<file path="config.mk">
export PLATFORM = asap7
export DESIGN_NAME = load_size_unit
export DESIGN_NICKNAME = d
export VERILOG_FILES = /design/src/rtl/load_size_unit.sv
export SDC_FILE = /design/constraint.sdc
export NUM_CORES = 1
export LEC_CHECK = 0
export ABC_AREA = 1
export BUFFER_PORTS_ARGS = -buffer_cell BUFx2_ASAP7_75t_R
export CAP_MARGIN = 20
export CORE_MARGIN = 1
export CORE_UTILIZATION = 58
export CORNER = WC
export DETAILED_ROUTE_END_ITERATION = 10
export PLACE_DENSITY = 0.88
export SLEW_MARGIN = 20
export SYNTH_ARGS = -nofsm -noshare
export SYNTH_HDL_FRONTEND = slang
export SYNTH_SLANG_ARGS = --single-unit
</file>
<file path="constraint.sdc">
# times in ps, capacitances in fF
create_clock -name clock -period 646 [get_ports clock]
set_input_delay 96.9 -clock clock [delete_from_list [all_inputs] [get_ports clock]]
set_output_delay 96.9 -clock clock [all_outputs]
set_load 2 [all_outputs]
</file>
<file path="src/rtl/load_size_unit.sv">
// Load size-control: issues one word-aligned read per aligned request, then extracts and extends the loaded field.
// Latency: done/out in cycle 2+MEM_LATENCY after start (misaligned: done in cycle 1); start ignored while busy.
module load_size_unit #(
    parameter int unsigned MEM_LATENCY = 1
) (
    input  logic        clock,
    input  logic        reset,
    input  logic        start,
    input  logic [31:0] addr,
    input  logic [1:0]  size,
    input  logic        sign_ext,
    input  logic [31:0] mem_rdata,
    output logic [31:0] mem_addr,
    output logic        mem_read,
    output logic [31:0] out,
    output logic        busy,
    output logic        done,
    output logic        misaligned
);

    typedef enum logic [1:0] {IDLE, REQ, WAIT, DONE} state_t;

    state_t      state;
    logic [3:0]  cnt;
    logic [1:0]  addr_lo_q;
    logic [1:0]  size_q;
    logic        sign_q;
    logic        mis_req;
    logic [7:0]  byte_sel;
    logic [15:0] half_sel;
    logic [31:0] ext_data;

    // Upper address bits live on in mem_addr; only the lane select needs latching.
    always_comb begin
        mis_req = 1'b0;
        case (size)
            2'b00:   mis_req = 1'b1;
            2'b10:   mis_req = addr[0];
            2'b11:   mis_req = (addr[1:0] != 2'b00);
            default: mis_req = 1'b0;
        endcase
    end

    always_comb begin
        byte_sel = 8'h00;
        case (addr_lo_q)
            2'd0:    byte_sel = mem_rdata[7:0];
            2'd1:    byte_sel = mem_rdata[15:8];
            2'd2:    byte_sel = mem_rdata[23:16];
            default: byte_sel = mem_rdata[31:24];
        endcase
        half_sel = addr_lo_q[1] ? mem_rdata[31:16] : mem_rdata[15:0];
        case (size_q)
            2'b01:   ext_data = {{24{sign_q & byte_sel[7]}}, byte_sel};
            2'b10:   ext_data = {{16{sign_q & half_sel[15]}}, half_sel};
            default: ext_data = mem_rdata;
        endcase
    end

    assign busy = (state == REQ) || (state == WAIT);

    always_ff @(posedge clock or negedge reset) begin
        if (!reset) begin
            state      <= IDLE;
            cnt        <= 4'd0;
            addr_lo_q  <= 2'b00;
            size_q     <= 2'b00;
            sign_q     <= 1'b0;
            mem_addr   <= 32'h0;
            mem_read   <= 1'b0;
            out        <= 32'h0;
            done       <= 1'b0;
            misaligned <= 1'b0;
        end else begin
            mem_read <= 1'b0;
            done     <= 1'b0;
            case (state)
                IDLE, DONE: begin
                    if (start) begin
                        addr_lo_q <= addr[1:0];
                        size_q    <= size;
                        sign_q    <= sign_ext;
                        if (mis_req) begin
                            state      <= DONE;
                            done       <= 1'b1;
                            misaligned <= 1'b1;
                        end else begin
                            state    <= REQ;
                            mem_read <= 1'b1;
                            mem_addr <= {addr[31:2], 2'b00};
                            cnt      <= 4'(MEM_LATENCY);
                        end
                    end else begin
                        state <= IDLE;
                    end
                end
                REQ: begin
                    state <= WAIT;
                    cnt   <= cnt - 4'd1;
                end
                WAIT: begin
                    if (cnt == 4'd0) begin
                        out        <= ext_data;
                        state      <= DONE;
                        done       <= 1'b1;
                        misaligned <= 1'b0;
                    end else begin
                        cnt <= cnt - 4'd1;
                    end
                end
                default: state <= IDLE;
            endcase
        end
    end

endmodule

</file>
* Word-level counts from Yosys, hierarchy flattened
Cells that the tools add are included.
** Storage, ports and cells
- Bits of input ports :: 70
- Output and inout port bits :: 68
- Bits in registers :: 76
- Word-level logic and storage cells :: 64
** Cells by class
- Eq/ne operators :: 14
- Add/sub/neg operators :: 1
- Bitwise operators :: 3
- Reduce and logical (&&, ||, !) cells :: 13
- Multiplexer cells :: 23
** Operator list (number)
- one-hot mux 32 bit (2 select lines) :: 1
- one-hot mux 8 bit (3 select lines) :: 1
- two-way mux 16 bit :: 1
- equality test 2 bit, second input constant :: 6
- two-way mux 4 bit :: 3
- one-hot mux 4 bit (3 select lines) :: 1
- two-way mux 1 bit :: 9
- inequality test 2 bit, second input constant :: 4
- equality test 2 x 1 -> 1 bit, second input constant :: 3
- logical NOT 2 bit :: 3
- two-way mux 2 bit :: 3
- one-hot mux 2 bit (3 select lines) :: 1
- AND reduction 3 bit :: 2
- logical NOT 4 bit :: 1
- one-hot mux 1 bit (2 select lines) :: 2
- AND reduction 2 bit :: 2
- AND reduction 4 bit :: 1
- nonzero test 2 bit :: 2
- subtractor 4 x 1 -> 4 bit, second input constant :: 1
- one-hot mux 1 bit (3 select lines) :: 1
- bitwise AND 1 bit :: 2
- inequality test 2 x 1 -> 1 bit, second input constant :: 1
- OR reduction 2 bit :: 1
- logical OR 1 bit :: 1
- inverter 1 bit :: 1

* Depth between registers and ports, before layout
Gate-level depths: netlist of run 1.
- Word-level depth :: 5
- Depth in mapped cells :: 8

* Worst setup path after synthesis of run 1
OpenSTA, ideal clock, no wires.
- Path type :: reg-to-reg
- Start :: register size_q[1]
- End :: register out[10]
- Arrival :: 354.4 ps
- Clock period less this slack :: 393.4 ps
- Stages on the path, launching flop included :: 8
- Library setup time :: 39.0 ps
- Setup slack :: 252.6 ps
- Required time :: 607.0 ps
- Path through :: DFFASRHQNx1 INVx1 NAND2x1 NAND2x2 NAND2x1 BUFx6f AOI211x1 AOI21x1
** Between the ends
- Longest elaborated chain between the ends :: 2
- Elaborated cells between the ends (all ways) :: 3
- Classes of those cells :: eq/ne: 2; mux: 1
** RTL lines
- start: declaration :: RTL line 26 : logic [1:0] size_q;
- start signal: assignment :: RTL line 81 : size_q <= size;
- equality test 2 bit or equality test 2 x 1 -> 1 bit (tied branches) :: RTL line 53 : case (size_q)
- one-hot mux 32 bit (2 select lines) * :: RTL line 53
- end signal: assignment :: RTL line 103 : out <= ext_data;
- end: declaration :: RTL line 15 : output logic [31:0] out,
Every way passes the cells marked *; elsewhere a longest branch is shown, timed or not.
A chain may end at the register's enable or synchronous reset.

* Worst setup path after layout of run 1
- Start :: register addr_lo_q[1]
- End :: register out[13]
** Between the ends
- Longest elaborated chain between the ends :: 4
- Elaborated cells between the ends (all ways) :: 7
- Classes of those cells :: eq/ne: 2; mux: 3; bitwise: 1; reduce/logical: 1
** RTL lines
- start: declaration :: RTL line 25 : logic [1:0] addr_lo_q;
- start signal: assignment :: RTL line 80 : addr_lo_q <= addr[1:0];
- equality test 2 bit (tied with other cells) :: RTL line 46 : case (addr_lo_q)
- one-hot mux 8 bit (3 select lines) :: RTL line 46
- bitwise AND 1 bit :: RTL line 54 : 2'b01: ext_data = {{24{sign_q & byte_sel[7]}}, byte_sel};
- one-hot mux 32 bit (2 select lines) * :: RTL line 53
Marked as above.

==> metrics.txt, run 1 <==
status complete, no violations; Main synth FF type DFFASRHQNx1; CTS tree built; Reg2Reg Launch Point addr_lo_q[1]; post-layout min period 508 ps; Sequential Power Share 33.6%; Die Area 155 um2; maximum root-to-sink buffer count 2; post-route insts no fill 763; final WL 1.34 mm; hold slack 15.3 ps; routability cong. 0.561; hold path startpoint sign_ext; Final Skew 10.9 ps; Psw 0.000274 W; Ports 138; Worst Hold Depth 2; Reg clk slew, reported paths 59 ps; Routed WL per cell 1.76 um; core outline area 106 um2; dpl cells 741; Final period util 78.7%; ANT cells 0; TritonCTS Buffers 9; Initial Util 59.5%; Pwr Density 8140 mW/mm2; RSZ-0062 raised after global routing false; Int Power 0.000373 W; Yosys Warn Count 1; WP data arrival 576 ps; drt drc 0; WP data required 714 ps; VDD IR-drop max 3.48 mV; Worst Hold Class in2reg; cells after synthesis 472; leakage power 730 nW; Layout area overhead 25.7%; clock latency on the worst-skew pair 100 ps; vias in the first global route 4516; port buffer count 135; final hold viol count 0; DP Wirelength 1.06 mm; largest net degree at the start of global routing 56; clk sink count 76; Placed Instance Area 77.1 um2; Seq cells post-synth 76; GRT Overall Usage 10.6%; Yosys top cell by area DFFASRHQNx1; WS Path Type reg2reg; Vias/cell 6.32; Comb power frac 56.5%; Final Instance Area 79.5 um2; max-capacitance violation count 0; first-pass detailed-route iteration total 3; Die Span Y 12.4 um; Synth Cell Area 63.3 um2; Synth area leaders DFFASRHQNx1 (46%), AOI21x1 (7.7%), AND2x2 (6.5%); Post-DRT Antenna Nets 0; initial drt markers 94; critical path startpoint category flop; CP Capture Type flop; crit-path max FO 12; fin nets 752; Yosys top cell area share 45.5%; Final setup viols 0; share of flip-flops with an asynchronous set or reset 100%; Tightest Pin Transition 234 ps; H-tree depth 3; cells on worst reg2reg path 5; first-pass GRT wire length 2.09 mm; Mean Syn Cell Area 0.134 um2; total grt overflow 0; Switching Fraction 42.3%; DIE WIDTH 12.4 um; Slew Viols, Final 0; post-route setup TNS 0 ps; Clock power frac 10.0%; total chip power 0.000648 W; vias post-DR 4820; row cnt 38; worst setup path startpoint addr_lo_q[1]; Yosys cell types 26; Root Driver BUFx2; layout cell share with drive strength beyond 1 35.1%; register area share after synthesis 45.5%; fmax 1.97 GHz; Post-CTS Setup Bufs 0; relative slew slack 26.9%
logic make-up (layout without fill, tap and decap cells):
kind of cell	after synthesis	count (layout)	share of synthesized area [%]
simple gates	134	134	19.1
compound gates	137	137	24.4
xor+xnor	4	4	1.04
buf+inv	119	258	9.86
flops	76	76	45.5
other cells	2	78	0.138
power groups by stage:
stage                     logic (W)  registers, W  clock network, W
after floorplan            0.000292      0.000213                 0
after global placement     0.000357      0.000219                 0
after detailed placement   0.000363      0.000221                 0
after CTS                  0.000364      0.000217         0.0000648
after global routing       0.000383      0.000221         0.0000687
final                      0.000366      0.000217         0.0000646
cell type report:
cell class	instances	area [um2]
Clock buffer	12	1.14
Clock inverter	4	0.365
Fill cell	539	26.8
Inverter	95	4.20
Multi-Input combinational cell	275	28.1
Sequential cell	76	28.8
Tap cell	76	2.22
Tie cell	78	3.41
Timing Repair Buffer	147	11.3
worst max-delay path, cell delays in order (launching register included):
cell	delay, ps
DFFASRHQNx1	165
BUFx2	91
NAND2x1	33
NAND2x1	98
AOI211x1	59
AOI21x1	26
metrics by stage:
step	util, %	worst slack [ps]
floorplan	-	253
global placement	72.5	169
detailed placement	72.5	147
CTS	73.9	138
global route	74.8	125
finish	74.8	138
placed cells by master (no fill, tap or decap), types with 2 or more instances in the layout:
cell type    count
AO21x1          39
TIELOx1          2
INVx5            2
OAI21x1         16
BUFx12f          2
AOI21x1         42
NAND2x1         18
NOR2x1          28
XNOR2x2          2
AO22x1           5
AOI211x1        14
BUFx3            2
BUFx2          150
DFFASRHQNx1     76
AND3x1          33
INVx1           92
INVx2            3
AND2x2          47
BUFx4f           2
TIEHIx1         76
OA21x2          21
OR2x2            2
BUFx10           2
NAND2x2          2
NAND3x1          3
final timing paths:
kind | end | slack (ps)
max | out[13] | 138
min | sign_q | 15
max reg2reg | out[13] | 138
min reg2reg | cnt[2] | 82
max in group asynchronous | out[23] | 504
min in group asynchronous | mem_addr[7] | 30
repair_timing:
item,4_1_cts,5_1_grt
resized for setup,0,0
endpoints found under the hold margin,0,7
hold buffers,0,2
sequential cells by signal, indices dropped and copies added (netlist names):
signal / count
done: 1
misaligned: 1
state: 2
sign_q: 1
mem_addr: 30
mem_read: 1
addr_lo_q: 2
cnt: 4
size_q: 2
out: 32
cell usage after synthesis, types with 5 or more instances:
| cell type | number |
|---|---|
| INVx1 | 92 |
| DFFASRHQNx1 | 76 |
| AND2x2 | 47 |
| AOI21x1 | 42 |
| AO21x1 | 39 |
| AND3x1 | 33 |
| NOR2x1 | 28 |
| OA21x2 | 21 |
| BUFx2 | 18 |
| NAND2x1 | 18 |
| OAI21x1 | 16 |
| AOI211x1 | 14 |
| AO22x1 | 5 |
per-layer routing:
layer	GRT usage (%)	routed length, um
M2	22.9	428
M6	0	0
M7	0	0
M3	21.2	669
M4	4.08	160
M5	4.49	85
Power figures use the tool's default switching activity.
==> run 2: changes to the inputs <==
- ABC_AREA: 1 -> 0
- CORE_UTILIZATION: 58 -> 50
- PLACE_DENSITY: 0.88 -> 0.79
- clock period: 646 -> 417 ps (I/O delays scaled with it)
==> run 2 against run 1 <==
Compared with the run above:
- synthesized cell count shrank 1.7%
- maximum frequency rose by 28%
- worst setup slack got worse by 120 ps
- routed wire length up 15%
- critical path type unchanged
==> metrics.txt, run 2 <==
Final Skew 5.93 ps; Synth top cells by count DFFASRHQNx1 (76), INVx1 (75), AO21x1 (40), OA21x2 (40), AO211x2 (38); Routed WL per cell 2.00 um; Psw 0.000416 W; critical path startpoint category flop; Yosys top cell area share 40.4%; WP data required 482 ps; GRT Overall Usage 9.81%; VDD IR-drop max 4.42 mV; Worst Path Buf+Inv 2; Final Instance Area 88.7 um2; core outline area 138 um2; WP data arrival 463 ps; Root Driver BUFx4; post-layout min period 398 ps; Clock power frac 10.0%; Most flops, register out; detailed-routing wirelength on M2 523 um; maximum root-to-sink buffer count 2; total grt overflow 0; Reg clk slew, reported paths 38 ps; delay-heaviest family, CP simple AND/OR/NAND/NOR gates; vias in the first global route 5022; fmax 2.51 GHz; CP peak stage delay 105 ps; initial drt markers 126; worst path cell trace BUFx2, OR5x1, BUFx6f, NAND2x1, OA31x2; Sequential Power Share 32.0%; H-tree depth 3; Main synth FF type DFFASRHQNx1; clk sink count 76; RSZ-0062 raised after global routing false; TritonCTS Buffers 9; commonest non-fill, non-tap cell in the layout BUFx2; CTS tree built; status complete, no violations; Pwr Density 12300 mW/mm2; DIE WIDTH 13.9 um; Int Power 0.000671 W; register area share after synthesis 40.4%; Worst Hold Class in2async; Yosys cell types 29; Vias/cell 6.65; Layout area overhead 24.3%; relative slew slack 44.7%; register-to-register setup slack 19 ps; Mean Syn Cell Area 0.154 um2; fin nets 754; Final period util 95.4%; Ports 138; post-route setup TNS 0 ps; Die Span Y 13.9 um; port buffer count 135; Post-DRT Antenna Nets 0; Synth Cell Area 71.4 um2; first-pass GRT wire length 2.45 mm; most frequent cells in the layout BUFx2 (160), DFFASRHQNx1 (76), TIEHIx1 (76); routability cong. 0.588; Slew Viols, Final 0; first-pass detailed-route iteration total 4; final WL 1.55 mm; most frequent cell after synthesis DFFASRHQNx1; max reg flops 32; final hold viol count 0; Seq cells post-synth 76; clock latency on the worst-skew pair 93 ps; Die Area 194 um2; vias post-DR 5156; largest net degree at the start of global routing 34; Final setup viols 0; cells after synthesis 464; ANT cells 0; wire length on M4 204 um; final design utilization 64.3%; Initial Util 51.7%; DP Wirelength 1.23 mm; max-capacitance violation count 0; leakage power 798 nW; Synth area leaders DFFASRHQNx1 (40%), AO211x2 (12%), OA31x2 (8.9%); Yosys top cell by area DFFASRHQNx1; row cnt 43; drt drc 0; crit-path max FO 28; CP Capture Type flop; Filler cells 691; Critical-path top delay cell DFFASRHQNx1; WS Path Type reg2reg; Comb power frac 57.9%; Placed Instance Area 86.7 um2; layout cell share with drive strength beyond 1 49.8%; Switching Fraction 38.2%; Regs by FF count out x32, mem_addr x30, cnt x4; Tightest Pin Transition 177 ps; WL M3 748 um; Yosys Warn Count 1; share of flip-flops with an asynchronous set or reset 100%
==> run 2: power by group through the flow <==
stage          combinational (W)  clock, W  sequential [W]
2_1_floorplan           0.000488         0        0.000344
3_3_place_gp            0.000616         0        0.000353
3_5_place_dp            0.000626         0        0.000355
4_1_cts                 0.000628  0.000111        0.000350
5_1_grt                 0.000662  0.000116        0.000353
6_report                0.000631  0.000109        0.000349
==> run 2: cells by family (layout without fill, tap and decap cells) <==
| group | Yosys count | count (layout) | share of synthesized area [%] |
|---|---|---|---|
| flip-flops | 76 | 76 | 40.4 |
| buffers and inverters | 116 | 265 | 9.46 |
| AND/OR/NAND/NOR | 92 | 92 | 11.6 |
| AO/OA/AOI/OAI | 176 | 176 | 38.0 |
| other | 2 | 78 | 0.123 |
| XOR/XNOR | 2 | 2 | 0.450 |
==> run 2: layer usage <==
metal	up-vias	GRT usage [%]
M7	-	0
M5	2	3.96
M3	367	19.8
M4	75	4.21
M1	1949	-
M6	0	0
M2	2763	20.3
==> run 2: area by class of cell <==
class / count / area, um2 / area share [%]
tie cells: 78 / 3.41 / 3.85
repair buffers: 172 / 13.2 / 14.8
inverters: 77 / 3.40 / 3.83
well taps: 86 / 2.51 / 2.83
clock inverters: 5 / 0.408 / 0.460
flip-flops and latches: 76 / 28.8 / 32.5
multi-input cells: 270 / 35.7 / 40.3
clock buffers: 11 / 1.30 / 1.46
==> run 2: final timing paths <==
path                                   end  cells after the start  startpoint
worst max register to register     out[29]                      5    state[1]
worst min register to register  misaligned                      2  misaligned
min in group clock                  sign_q                      3    sign_ext
worst max-delay path               out[29]                      5    state[1]
worst min-delay path               out[13]                      2       reset
max in group asynchronous           cnt[2]                      3       reset
==> run 2: what timing repair did <==
action / 4_1_cts / 5_1_grt
hold buffers: 1 / 0
gates resized for setup: 0 / 0
setup buffers: 0 / 2
endpoints found under the hold margin: 30 / 0
setup endpoints to repair: 0 / 23
==> run 2: through the flow <==
step / total power (W) / hold WS (ps) / worst slack, ps / instances
floorplan: 0.000832 / 34.3 / 18.9 / 540
global placement: 0.000969 / 92.7 / 27.6 / 756
detailed placement: 0.000981 / 94.1 / 11.6 / 756
CTS: 0.00109 / 5.67 / 4.92 / 773
global route: 0.00113 / 1.47 / 5.29 / 775
finish: 0.00109 / 2.16 / 19.1 / 775
==> run 3: changes to the inputs <==
- ABC_AREA: 0 -> 1
- CORE_UTILIZATION: 50 -> 49
- SLEW_MARGIN: 20 -> 5
==> run 3 against run 2 <==
Compared with the run above:
- critical path depth down 2
- worst hold slack improved by 3.9 ps
- clock power is 6% higher
- first-iteration DRC count grew 33%
- sequential share of layout area is 2.8 points higher
- worst setup slack got worse by 4.6 ps
- via count decreased by 4.5%
- cell count is 2.2% higher
- critical path type is now reg2out
- register-to-register slack better by 2 ps
- clock-buffer cell count increased by 1
==> metrics.txt, run 3 (same netlist as run 1, synthesis figures left out) <==
largest net degree at the start of global routing 32; layout cell share with drive strength beyond 1 37.2%; WS Path Type reg2out; total grt overflow 0; RSZ-0062 raised after global routing false; Layout area overhead 28.9%; core outline area 125 um2; post-layout min period 403 ps; first-pass GRT wire length 2.31 mm; final hold viol count 0; Place WS 8.68 ps; CTS tree built; final design utilization 65.3%; row cnt 41; Slew Viols, Final 0; vias in the first global route 4842; cells on worst reg2reg path 6; WP data arrival 340 ps; critical path startpoint category flop; Final Skew 6.37 ps; most frequent cells in the layout BUFx2 (159), INVx1 (92), DFFASRHQNx1 (76), TIEHIx1 (76), AND2x2 (47); Die Area 179 um2; DP Wirelength 1.14 mm; clk sink count 76; Ports 138; Final period util 96.5%; final WL 1.43 mm; Routed WL per cell 1.81 um; Die Span Y 13.4 um; max-capacitance violation count 0; commonest non-fill, non-tap cell in the layout BUFx2; hold endpoint out[6]; drt drc 0; VDD IR-drop max 6.09 mV; WP data required 354 ps; post-route insts no fill 792; register-to-register setup slack 21 ps; Reg2Reg Launch Point cnt[1]; Most flops, register out; Final setup viols 0; TritonCTS Buffers 9; port buffer count 135; hold path startpoint mem_rdata[6]; initial drt markers 167; Initial Util 50.6%; leakage power 760 nW; maximum root-to-sink buffer count 2; Reg clk slew, reported paths 37 ps; Worst Hold Depth 3; H-tree depth 3; max reg flops 32; Worst Slack Setup Final 14.5 ps; dpl cells 761; Regs by FF count out x32, mem_addr x30, cnt x4; Root Driver BUFx4; ANT cells 0; crit-path max FO 6; Pwr Density 12800 mW/mm2; routability cong. 0.594; r2r endpoint out[8]; status complete, no violations; fin nets 775; Worst Hold Class in2reg; post-CTS sizing 0; first-pass detailed-route iteration total 3; Vias/cell 6.22; clock latency on the worst-skew pair 92 ps; vias post-DR 4924; Post-DRT Antenna Nets 0; CP Capture Type primary output; Tightest Pin Transition 167 ps; relative slew slack 47.7%; hold slack 6.11 ps; DIE WIDTH 13.4 um; GRT Overall Usage 10.1%; post-route setup TNS 0 ps; fmax 2.48 GHz
## run 3: cell types whose count changed in the layout (fill, tap and decap cells not counted), sizes merged, moves of 16 or more
cell   delta
OA21     -19
AND2     +23
INV      +17
NOR2     +24
AO211    -38
OA31     -29
AOI21    +39
NAND2    -16
## run 3: where the power goes
part	internal [W]	total (W)	leakage (nW)	switching, W
clock network	0.0000549	0.000116	31.7	0.0000615
logic	0.000266	0.000595	544	0.000328
registers	0.000290	0.000331	185	0.0000411
## run 3: layout make-up
cell class                      instances  area (um2)
Fill cell                             642        43.4
Sequential cell                        76        28.8
Multi-Input combinational cell        275        28.1
Timing Repair Buffer                  170        12.8
Inverter                               95        4.20
Tie cell                               78        3.41
Tap cell                               82        2.39
Clock buffer                           12        1.47
Clock inverter                          4       0.365
## run 3: per-layer routing
metal | wire, um | GRT usage [%] | up-vias
M2 | 487 | 21.5 | 2592
M4 | 151 | 3.51 | 88
M3 | 704 | 20.4 | 367
M5 | 90 | 4.38 | 0
M6 | 0 | 0 | 0
M1 | - | - | 1877
M7 | 0 | 0 | -
## run 3: how the worst max path moves through the flow
stage / from / end / cells past startpoint
3_3_place_gp: size_q[1] / out[9] / 7
3_5_place_dp: size_q[1] / out[10] / 7
2_1_floorplan: size_q[1] / out[10] / 7
5_1_grt: cnt[1] / out[8] / 6
4_1_cts: size_q[1] / out[10] / 7
6_report: state[0] / busy / 3
## run 3: critical path, stage by stage, from the launching register on
cell and delay (ps):
DFFASRHQNx1 97, XNOR2x2 75, INVx1 35, BUFx2 41
## run 3: timing repair
action	CTS	global route
hold buffers	8	4
setup buffers	0	3
endpoints found under the hold margin	24	4
setup endpoints to repair	0	10
## run 3: stage by stage
step	total power, W	area [um2]
2_1_floorplan	0.000782	66.6
3_3_place_gp	0.000916	78.6
3_5_place_dp	0.000926	78.6
4_1_cts	0.00104	81.1
5_1_grt	0.00109	81.6
6_report	0.00104	81.6
